===== config.mk =====
export PLATFORM = asap7
export DESIGN_NAME = rf_write_arbiter
export DESIGN_NICKNAME = d
export VERILOG_FILES = /design/src/rtl/rf_write_arbiter.sv
export SDC_FILE = /design/constraint.sdc
export NUM_CORES = 1
export LEC_CHECK = 0
export ABC_AREA = 1
export CAP_MARGIN = 20
export CORE_MARGIN = 1
export CORE_UTILIZATION = 64
export CORNER = TC
export CTS_BUF_LIST = BUFx4_ASAP7_75t_R BUFx8_ASAP7_75t_R BUFx16f_ASAP7_75t_R
export CTS_CLUSTER_DIAMETER = 50
export CTS_CLUSTER_SIZE = 10
export DETAILED_ROUTE_END_ITERATION = 10
export DONT_BUFFER_PORTS = 1
export HOLD_SLACK_MARGIN = 5.0
export PLACE_DENSITY = 0.81
export SLEW_MARGIN = 5
export SYNTH_ARGS = -nofsm -noshare
export SYNTH_HDL_FRONTEND = slang
export SYNTH_SLANG_ARGS = --single-unit

===== constraint.sdc =====
# times in ps, capacitances in fF
create_clock -name CLK -period 330 [get_ports CLK]
set_input_delay 33 -clock CLK [delete_from_list [all_inputs] [get_ports CLK]]
set_output_delay 33 -clock CLK [all_outputs]
set_load 2 [all_outputs]

===== src/rtl/rf_write_arbiter.sv =====
// rf_write_arbiter
//   Shares the single register-file write port (A3/WD3/WE3) between the
//   pipeline writeback stage and the long-latency MDU result path.
//   MDU results wait in a small FIFO. A 32-entry pending scoreboard records
//   the destinations of in-flight long ops so that issue can be stalled.
//   A starvation counter forces a one-cycle writeback stall when the FIFO
//   head has been blocked by writeback for too long.
//
// Ports
//   CLK, RESET               clock (posedge), asynchronous active-low reset
//   wb_valid/addr/data       writeback stage result
//   mdu_valid/addr/data      MDU result offer; mdu_ready = FIFO not full
//   issue_valid/issue_addr   long op issued; mark destination pending
//   q_addr1/2, q_busy1/2     combinational scoreboard queries
//   wb_stall                 registered one-cycle writeback hold
//   rf_a3/rf_wd3/rf_we3      register file write port
//   waw_err                  sticky: writeback hit a pending register
module rf_write_arbiter #(
    parameter int unsigned DEPTH        = 2,
    parameter int unsigned STARVE_LIMIT = 4
) (
    input  logic        CLK,
    input  logic        RESET,
    input  logic        wb_valid,
    input  logic [4:0]  wb_addr,
    input  logic [31:0] wb_data,
    input  logic        mdu_valid,
    output logic        mdu_ready,
    input  logic [4:0]  mdu_addr,
    input  logic [31:0] mdu_data,
    input  logic        issue_valid,
    input  logic [4:0]  issue_addr,
    input  logic [4:0]  q_addr1,
    input  logic [4:0]  q_addr2,
    output logic        q_busy1,
    output logic        q_busy2,
    output logic        wb_stall,
    output logic [4:0]  rf_a3,
    output logic [31:0] rf_wd3,
    output logic        rf_we3,
    output logic        waw_err
);

    localparam int unsigned PW = (DEPTH > 1) ? $clog2(DEPTH) : 1;
    localparam int unsigned CW = $clog2(DEPTH) + 1;
    localparam int unsigned SW = $clog2(STARVE_LIMIT + 1);

    logic [4:0]    fifo_addr [DEPTH];
    logic [31:0]   fifo_data [DEPTH];
    logic [PW-1:0] wr_ptr;
    logic [PW-1:0] rd_ptr;
    logic [CW-1:0] count;
    logic [SW-1:0] starve_cnt;
    logic [31:0]   pending;
    logic [31:0]   pending_nxt;

    logic        full;
    logic        empty;
    logic        push;
    logic        pop;
    logic        wb_grant;
    logic [4:0]  head_addr;
    logic [31:0] head_data;

    assign full      = (count == CW'(DEPTH));
    assign empty     = (count == '0);
    assign mdu_ready = !full;
    assign push      = mdu_valid && !full;
    assign head_addr = fifo_addr[rd_ptr];
    assign head_data = fifo_data[rd_ptr];

    // Gating with RESET keeps a live wb_valid from reaching the RF while
    // reset is held.
    assign wb_grant  = RESET && wb_valid && !wb_stall && (wb_addr != '0);
    assign pop       = !wb_grant && !empty;

    assign q_busy1 = pending[q_addr1] && (q_addr1 != '0);
    assign q_busy2 = pending[q_addr2] && (q_addr2 != '0);

    // Write port mux: writeback first, then FIFO head; an address-0 head
    // is still popped but never writes.
    always_comb begin
        rf_a3  = '0;
        rf_wd3 = '0;
        rf_we3 = 1'b0;
        if (wb_grant) begin
            rf_a3  = wb_addr;
            rf_wd3 = wb_data;
            rf_we3 = 1'b1;
        end else if (!empty) begin
            rf_a3  = head_addr;
            rf_wd3 = head_data;
            rf_we3 = (head_addr != '0);
        end
    end

    // FIFO storage needs no reset; validity comes from count.
    always_ff @(posedge CLK) begin
        if (push) begin
            fifo_addr[wr_ptr] <= mdu_addr;
            fifo_data[wr_ptr] <= mdu_data;
        end
    end

    always_ff @(posedge CLK or negedge RESET) begin
        if (!RESET) begin
            wr_ptr <= '0;
            rd_ptr <= '0;
            count  <= '0;
        end else begin
            if (push) wr_ptr <= wr_ptr + PW'(1);
            if (pop)  rd_ptr <= rd_ptr + PW'(1);
            unique case ({push, pop})
                2'b10:   count <= count + CW'(1);
                2'b01:   count <= count - CW'(1);
                default: count <= count;
            endcase
        end
    end

    // Clear on pop is applied before set on issue so that a same-cycle
    // set on the popped address survives.
    always_comb begin
        pending_nxt = pending;
        if (pop) pending_nxt[head_addr] = 1'b0;
        if (issue_valid && (issue_addr != '0)) pending_nxt[issue_addr] = 1'b1;
    end

    always_ff @(posedge CLK or negedge RESET) begin
        if (!RESET) begin
            pending <= '0;
            waw_err <= 1'b0;
        end else begin
            pending <= pending_nxt;
            if (wb_grant && pending[wb_addr]) waw_err <= 1'b1;
        end
    end

    // The counter only advances while the head is blocked by writeback.
    // A stall cycle always pops the head, so the counter restarts and the
    // stall cannot repeat back to back.
    always_ff @(posedge CLK or negedge RESET) begin
        if (!RESET) begin
            starve_cnt <= '0;
            wb_stall   <= 1'b0;
        end else begin
            wb_stall <= 1'b0;
            if (empty || pop) begin
                starve_cnt <= '0;
            end else if (wb_grant) begin
                if (starve_cnt == SW'(STARVE_LIMIT - 1)) begin
                    starve_cnt <= '0;
                    wb_stall   <= 1'b1;
                end else begin
                    starve_cnt <= starve_cnt + SW'(1);
                end
            end
        end
    end

endmodule

==> flow_summary.yaml, run 1 <==
critical_path:
  r2r-end: "fifo_data[1][1]"
  crit_required_ps: 297
  timing.rr.start: "count[0]"
  r2r_cells: 10
  cp-end-kind: "output port"
  worstPathMaxFanout: 5
  start_kind: "flip-flop"
  ff2ff_setup_slack_ps: -23
  timing_worst_setup_path_type: "flip-flop to output port"
  critPathArrivalTime_ps: 350
power_and_ir_drop:
  combPwrFrac: 0.482
  switchingPower_mw: 1.329
  p_seq_frac: 0.303
  power_density_mw_per_mm2: 25050
  internal_power_mw: 1.949
  clkPwrFrac: 0.215
  p_sw_frac: 0.4054
  ir_drop_mv: 6.916
  p_leak_nw: 102.2
cells_and_area:
  seqCellArea_um2: 37.12
  final_area_um2: 130.9
  nFillCells: 385
  multi_input_area_um2: 54.44
  num_antenna_cells: 0
  area.growth.synth_to_final_pct: 33.87
  drive_gt1_frac: 0.3605
  final_util: 0.8749
  final_nets: 1197
timing:
  fmaxAchievable_mhz: 2610
  fin_crit_sh: 1.161
  worst_slack_ps: -53.17
  rsz0062_at_grt: "true"
  period_needed_ps: 383.2
  setup_violations: 80
  tns_ps: -2117
  max_slew_margin: 0.3560
  worst_pin_slew_ps: 206.1
  hold_violations: 0
  clock_skew_ps: 8.770
  slew_violations: 0
clocking:
  cts.sinks: 115
  htreeDepth: 4
  cts_buffers: 17
  cts_tree: "done"
  clock_path_buffers: 2
  cts_root_buffer: "BUFx4"
  clk_pin_slew_ps: 16
  clk_latency_ps: 107
grt:
  groute.usage.overall: 0.1735
  first_global_vias: 8264
  gr-total-overflow: 0
  grt_max_degree: 75
  grt_first_pass_wirelength_um: 4509
run:
  max_cap_viol_count: 0
floorplan:
  placementRows: 45
  die_area_um2: 206.2
  die_w_um: 14.36
  die_h_um: 14.36
  core_um2: 149.6
  num_io_pins: 137
  start_util: 0.6535
routing:
  route.detailed.drc: 0
  m2_length_um: 895
  wl_um: 3616
  ant_nets: 0
  m4_length_um: 594
  via_per_inst: 8.250
  dr.pass1.iters: 4
  first_iter_violations: 342
  routedWlPerCell_um: 3.001
  wl_m3_um: 1802
  vias: 9941
place:
  gp_congestion: 0.5834
  placed_area_um2: 98.95
  hpwl_um: 1532
  port_buffers: 0
synth:
  synth_seq_area_share: 0.3797
  synthCells: 774
  yosys_warnings: 1
  synth_seq_cells: 115
  syn_area_um2: 97.76
  synth_cell_types: 30
  synth_flop_cell: "DFFHQNx1"
  async_flop_share: 0.3565
  avgSynthCellArea_um2: 0.1263
worst_hold_path:
  min_from: "mdu_data[27]"
  worstHoldEndpoint: "fifo_data[0][27]"
  min_path_cells: 5
  hp-class: "input port to flip-flop"
run_status:
  outcome: "complete, but fails checks"
  violations: "negative setup slack"
-- through the flow --
stage | worst slack, ps | power (mW) | hold WS, ps | std cells
floorplan | 59.30 | 1.941 | 11.84 | 814
detailed placement | 11.95 | 2.047 | 12.49 | 863
global route | -54.95 | 3.311 | 1.210 | 1205
global placement | 14.97 | 2.024 | 12.64 | 863
CTS | -36.99 | 3.043 | -97.19 | 1118
finish | -53.17 | 3.278 | 1.797 | 1205
-- layer usage --
layer / GRT usage / share of wire / vias up
M6: 0.0003098 / 0.00028 / 0
M7: 0.003311 / 0 / -
M1: - / - / 3252
M5: 0.07279 / 0.089 / 3
M3: 0.3765 / 0.50 / 1433
M2: 0.3320 / 0.25 / 4981
M4: 0.05881 / 0.16 / 272
-- area by class of cell --
cell class	count	area share
clock inverter	9	0.006796
tie	41	0.01370
sequential	115	0.2836
timing repair buffer	313	0.1840
clock buffer	22	0.05225
inverter	50	0.01905
tap	90	0.02005
multi-input combinational	560	0.4160
timing repair inverter	5	0.004456
-- worst max-delay path by stage --
stage | from | to | slack, ps | cells after the start
2_1_floorplan | rd_ptr | pending[15] | 59 | 9
3_3_place_gp | rd_ptr | rf_we3 | 15 | 7
3_5_place_dp | rd_ptr | rf_we3 | 12 | 7
4_1_cts | rd_ptr | rf_we3 | -37 | 7
5_1_grt | rd_ptr | rf_we3 | -55 | 7
6_report | rd_ptr | rf_we3 | -53 | 7
-- sequential cells by signal (all words and copies together) (netlist names) --
register    count
fifo_addr      10
waw_err         1
rd_ptr          1
wr_ptr          1
starve_cnt      3
count           2
wb_stall        1
pending        32
fifo_data      64
-- power groups by stage --
stage / Combinational, mW / Sequential [mW] / Clock (mW)
final: 1.58 / 0.994 / 0.705
after global routing: 1.60 / 0.995 / 0.712
after CTS: 1.39 / 0.967 / 0.686
after detailed placement: 1.06 / 0.990 / 0
after global placement: 1.04 / 0.985 / 0
after floorplan: 1.00 / 0.942 / 0
-- Yosys cell counts (14+ instances only) --
master | number | share of area
NOR2x1 | 119 | 0.11
DFFASRHQNx1 | 41 | 0.16
AO21x1 | 137 | 0.12
AND3x1 | 23 | 0.021
AOI21x1 | 35 | 0.042
NAND2x1 | 98 | 0.088
INVx1 | 41 | 0.018
AO32x1 | 32 | 0.038
AND2x2 | 14 | 0.013
OAI21x1 | 48 | 0.057
DFFHQNx1 | 74 | 0.22
BUFx2 | 34 | 0.025
-- cells by family (layout without fill, tap and decap cells) --
kind of cell | count (synthesis) | count (layout) | share of synthesized area
AO/OA/AOI/OAI | 281 | 281 | 0.2981
flip-flops | 115 | 115 | 0.3797
buffers and inverters | 98 | 399 | 0.06562
XOR/XNOR | 5 | 5 | 0.008203
other | 1 | 41 | 0.0004474
AND/OR/NAND/NOR | 274 | 274 | 0.2479
-- critical path, stage by stage (launching register included) --
cell and delay [ps]:
DFFASRHQNx1 69, BUFx10 33, NAND2x1 18, OAI21x1 20, INVx2 21, NAND2x2 13
OR3x1 33, AO21x2 33
-- layout by cell type (no fill, tap or decap), drive strengths merged, types with 10 or more instances in the layout --
| master | instances |
|---|---|
| BUF | 335 |
| AO21 | 137 |
| NOR2 | 119 |
| NAND2 | 100 |
| DFFHQN | 74 |
| INV | 64 |
| OAI21 | 48 |
| DFFASRHQN | 41 |
| TIEHI | 41 |
| AOI21 | 35 |
| AO32 | 32 |
| AND3 | 23 |
| AND2 | 14 |
| OR3 | 13 |
| OAI22 | 13 |
| OA21 | 10 |
-- repair_timing --
action                                 4_1_cts  5_1_grt
setup buffers                               31        7
gates cloned                                 6        0
setup endpoints to repair                   40       43
pin swaps                                   24       12
gates resized for setup                     23        5
hold buffers                               187       80
endpoints found under the hold margin      154      125
Power figures use the tool's default switching activity.
==> run 2: changes to the inputs <==
Settings changed: CORE_MARGIN 1 to 2, CORE_UTILIZATION 64 to 58, PLACE_DENSITY 0.81 to 0.78.
Clock period 330 ps to 310 ps, I/O delays scaled along.
==> flow_summary.yaml, run 2 (synthesis results as in run 1) <==
run_status:
  outcome: "complete, but fails checks"
  violations: "negative setup slack"
clocking:
  clock_path_buffers: 2
  clk_latency_ps: 109
  cts_root_buffer: "BUFx4"
  cts_tree: "done"
  clk_pin_slew_ps: 13
  cts_buffers: 17
  cts.sinks: 115
  htreeDepth: 4
critical_path:
  critPathTopFamily: "compound AO/OA/AOI/OAI gates"
  slowest_delay_ps: 60
  worstPathMaxFanout: 15
  crit_required_ps: 279
  crit_buf_inv: 2
  cp_cell_sequence: "AND3x1, OAI21x1, NAND2x2, BUFx6f, INVx8, AO32x1"
  cp-end-kind: "output port"
  timing_worst_setup_path_type: "flip-flop to output port"
  critPathArrivalTime_ps: 329
  start_kind: "flip-flop"
  slowest_stage: "DFFASRHQNx1"
grt:
  first_global_vias: 8063
  groute.usage.overall: 0.1191
  gr-total-overflow: 0
  busiest_layer: "M3"
  grt_util_m2: 0.2116
  grt.m4_usage: 0.05638
  grt_max_degree: 65
  grt_first_pass_wirelength_um: 4309
  grt_use_m3: 0.2570
routing:
  first_iter_violations: 239
  wl_um: 3247
  ant_nets: 0
  via_per_inst: 7.560
  vias: 9382
  route.detailed.drc: 0
  dr.pass1.iters: 6
  routedWlPerCell_um: 2.616
timing:
  clock_skew_ps: 8.298
  rsz0062_at_grt: "true"
  slew_violations: 0
  setup_violations: 63
  hold_violations: 0
  worst_pin_slew_ps: 198.9
  period_needed_ps: 359.7
  fmaxAchievable_mhz: 2780
  max_slew_margin: 0.3784
  hold_slack_ps: 6.935
  worst_slack_ps: -49.70
  fin_crit_sh: 1.160
cells_and_area:
  drive_gt1_frac: 0.3793
  num_antenna_cells: 0
  largest_register_ffs: 64
  layout_common_cells: "284 x BUFx2, 136 x AO21x1, 117 x NOR2x1"
  final_common_cell: "BUFx2"
  finalNonFillerCells: 1241
  final_nets: 1228
  area.growth.synth_to_final_pct: 35.64
  largest_registers: "fifo_data (64), pending (32), fifo_addr (10)"
  largest-register: "fifo_data"
  final_util: 0.8097
  final_area_um2: 132.6
  nFillCells: 566
place:
  placed_area_um2: 100.2
  dpl.cell_count: 879
  port_buffers: 0
  hpwl_um: 1721
  gp_congestion: 0.5760
power_and_ir_drop:
  p_leak_nw: 103.7
  power_density_mw_per_mm2: 25080
  ir_drop_mv: 7.923
  p_total_mw: 3.325
run:
  max_cap_viol_count: 0
floorplan:
  start_util: 0.5969
  placementRows: 47
  num_io_pins: 137
  die_w_um: 16.98
  core_um2: 163.8
  die_h_um: 16.98
  die_area_um2: 288.4
worst_hold_path:
  hp-class: "input port to flip-flop"
[run 2: cell types whose count changed in the layout (fill, tap and decap cells not counted), sizes merged]
cell / delta
BUF: +33
INV: -1
[run 2: worst register-to-register path, delay by kind of cell (launching register included)]
family | cells | stage delay, ps
buf+inv | 6 | 130
simple gates | 4 | 108
compound gates | 1 | 20
flops | 1 | 62
[run 2: metrics by stage]
step                setup TNS (ps)  worst slack [ps]
floorplan                        0             39.30
global placement                 0             31.94
detailed placement               0             28.31
CTS                          -1608            -45.87
global route                 -2433            -57.77
finish                       -1999            -49.70
[run 2: timing repair]
action / in CTS / in global routing
endpoints found under the hold margin: 154 / 148
gates resized for setup: 31 / 5
hold buffers: 192 / 92
setup endpoints to repair: 40 / 45
gates cloned: 4 / 0
setup buffers: 37 / 7
pin swaps: 17 / 16
[run 2: path summary, 6_finish.rpt]
| path | from | slack, ps | to | depth (start not counted) |
|---|---|---|---|---|
| min reg2reg | starve_cnt[2] | 64 | wb_stall | 1 |
| max in group asynchronous | RESET | 232 | pending[14] | 5 |
| max | wb_stall | -50 | rf_wd3[0] | 6 |
| min in group asynchronous | RESET | 14 | waw_err | 5 |
| max reg2reg | count[1] | -24 | fifo_data[1][0] | 11 |
| min | issue_addr[1] | 7 | pending[5] | 6 |
[run 2: power by group]
part           switching [mW]  leakage [nW]  total [mW]  internal [mW]
combinational           0.858          69.0        1.63          0.776
clock                   0.226          10.1       0.653          0.426
sequential              0.231          24.5        1.04          0.807
[run 2: final cells by class]
cell class	count	area, um2	share of cell area
multi-input combinational	560	54.50	0.4110
sequential	115	37.12	0.2799
timing repair buffer	345	26.71	0.2014
clock buffer	23	6.065	0.04574
tap	94	2.741	0.02067
inverter	50	2.508	0.01891
tie	41	1.793	0.01352
clock inverter	9	0.6707	0.005058
timing repair inverter	4	0.4957	0.003738
[run 2: per-layer routing]
layer,share of wire,vias to the layer above,wire length (um)
M1,-,3315,-
M2,0.26,4868,856
M3,0.52,997,1678
M4,0.15,198,491
M5,0.068,4,220
M6,0,0,0
M7,0,-,0
==> run 3: changes to the inputs <==
Settings changed: CORE_UTILIZATION 58 to 64, PLACE_DENSITY 0.78 to 0.81, SKIP_CTS_REPAIR_TIMING set to 1.
Clock period 310 ps to 410 ps, I/O delays scaled along.
==> flow_summary.yaml, run 3 (synthesis results as in run 1) <==
run:
  max_cap_viol_count: 0
power_and_ir_drop:
  p_leak_nw: 90.96
  ir_drop_mv: 5.866
  combPwrFrac: 0.453
  switchingPower_mw: 0.9533
  internal_power_mw: 1.482
  clkPwrFrac: 0.222
  p_sw_frac: 0.3914
  p_seq_frac: 0.324
  power_density_mw_per_mm2: 20010
routing:
  m4_length_um: 482
  first_iter_violations: 213
  vias: 8580
  dr.pass1.iters: 4
  wl_m3_um: 1496
  via_per_inst: 7.843
  ant_nets: 0
  wl_um: 2911
  m2_length_um: 771
  route.detailed.drc: 0
  routedWlPerCell_um: 2.661
critical_path:
  startpoint: "wb_stall"
  crit_required_ps: 369
  cp-end-kind: "output port"
  ff2ff_setup_slack_ps: 64
  r2r-end: "fifo_data[1][1]"
  timing.rr.start: "count[0]"
  worstPathMaxFanout: 60
  cp-endpoint: "rf_a3[3]"
  timing_worst_setup_path_type: "flip-flop to output port"
  critPathArrivalTime_ps: 380
  start_kind: "flip-flop"
  r2r_cells: 9
cells_and_area:
  final_common_cell: "BUFx2"
  layout_common_cells: "185 x BUFx2, 137 x AO21x1, 119 x NOR2x1"
  largest_register_ffs: 64
  area.growth.synth_to_final_pct: 24.52
  largest_registers: "fifo_data (64), pending (32), fifo_addr (10)"
  largest-register: "fifo_data"
  finalNonFillerCells: 1094
  seqCellArea_um2: 37.12
  nFillCells: 530
  num_antenna_cells: 0
  multi_input_area_um2: 54.24
  final_nets: 1085
  drive_gt1_frac: 0.2809
place:
  port_buffers: 0
  gp_congestion: 0.5992
  dpl.cell_count: 860
  hpwl_um: 1698
clocking:
  cts_tree: "done"
  clk_pin_slew_ps: 14
  cts.sinks: 115
  clk_latency_ps: 107
  htreeDepth: 4
  cts_buffers: 17
  clock_path_buffers: 2
  cts_root_buffer: "BUFx4"
grt:
  grt_first_pass_wirelength_um: 3466
  gr-total-overflow: 0
  first_global_vias: 6620
  grt_max_degree: 75
  groute.usage.overall: 0.1023
timing:
  slew_violations: 0
  worst_slack_ps: -11.35
  tns_ps: -59.90
  clock_skew_ps: 7.262
  fmaxAchievable_mhz: 2373
  hold_violations: 40
  period_needed_ps: 421.4
  setup_violations: 8
  fin_crit_sh: 1.028
  worst_pin_slew_ps: 190.5
  max_slew_margin: 0.4046
  hold_slack_ps: -58.14
  rsz0062_at_grt: "true"
floorplan:
  die_w_um: 16.36
  num_io_pins: 137
  die_h_um: 16.36
  start_util: 0.6564
  die_area_um2: 267.6
  core_um2: 148.9
  placementRows: 45
worst_hold_path:
  hp-class: "input port to flip-flop"
run_status:
  violations: "negative hold slack, negative setup slack"
  outcome: "complete, but fails checks"
run 3: cell count changes in the layout (fill, tap and decap cells not counted), moves of 2 or more:
cell and change:
BUFx2 -99, BUFx3 -36, AO22x1 +5, AO22x2 -5, BUFx6f -5, INVx3 -4
BUFx16f +3, INVx8 -3, BUFx10 -2, BUFx4 -2, INVx1 +2, NOR2x1 +2
NOR2x2 -2
run 3: final cells by class:
| type | instances | area share |
|---|---|---|
| Multi-Input combinational cell | 560 | 0.4456 |
| Tie cell | 41 | 0.01473 |
| Sequential cell | 115 | 0.3049 |
| Clock buffer | 21 | 0.05354 |
| Clock inverter | 11 | 0.009702 |
| Timing Repair Buffer | 206 | 0.1284 |
| Tap cell | 90 | 0.02156 |
| Inverter | 50 | 0.02156 |
run 3: per-layer routing:
layer / vias up / share of wire / track usage
M2: 4488 / 0.26 / 0.1819
M7: - / 0 / 0
M6: 0 / 0 / 0
M4: 150 / 0.17 / 0.07514
M5: 0 / 0.056 / 0.04275
M3: 913 / 0.51 / 0.2042
M1: 3029 / - / -
run 3: worst min-delay path by stage:
stage / start / endpoint / slack [ps] / cells after the start
2_1_floorplan: RESET / count[0] / 20 / 0
3_3_place_gp: RESET / pending[21] / 21 / 0
3_5_place_dp: RESET / pending[22] / 21 / 0
4_1_cts: RESET / rd_ptr / -90 / 0
5_1_grt: wb_addr[4] / waw_err / -62 / 2
6_report: wb_addr[4] / waw_err / -58 / 2
run 3: stage by stage:
| stage | worst slack (ps) | utilization | cell area, um2 | power (mW) |
|---|---|---|---|---|
| 4_1_cts | -37.65 | 0.7140 | 106.3 | 2.166 |
| 3_3_place_gp | 77.79 | 0.6623 | 98.63 | 1.616 |
| 6_report | -11.35 | 0.8173 | 121.7 | 2.436 |
| 5_1_grt | -13.13 | 0.8173 | 121.7 | 2.487 |
| 3_5_place_dp | 75.52 | 0.6623 | 98.63 | 1.634 |
| 2_1_floorplan | 134.3 | - | 99.51 | 1.563 |
run 3: power groups by stage:
stage | clock, mW | sequential, mW | combinational, mW
6_report | 0.541 | 0.790 | 1.10
3_3_place_gp | 0 | 0.782 | 0.834
3_5_place_dp | 0 | 0.787 | 0.847
4_1_cts | 0.535 | 0.779 | 0.852
2_1_floorplan | 0 | 0.758 | 0.805
5_1_grt | 0.551 | 0.796 | 1.14
run 3: worst max-delay path, cell delays in order (launching register included):
cell and delay [ps]:
DFFASRHQNx1 61, AND3x1 32, OAI21x1 25, NAND2x2 33
CKINVDCx8 20, AO22x1 62
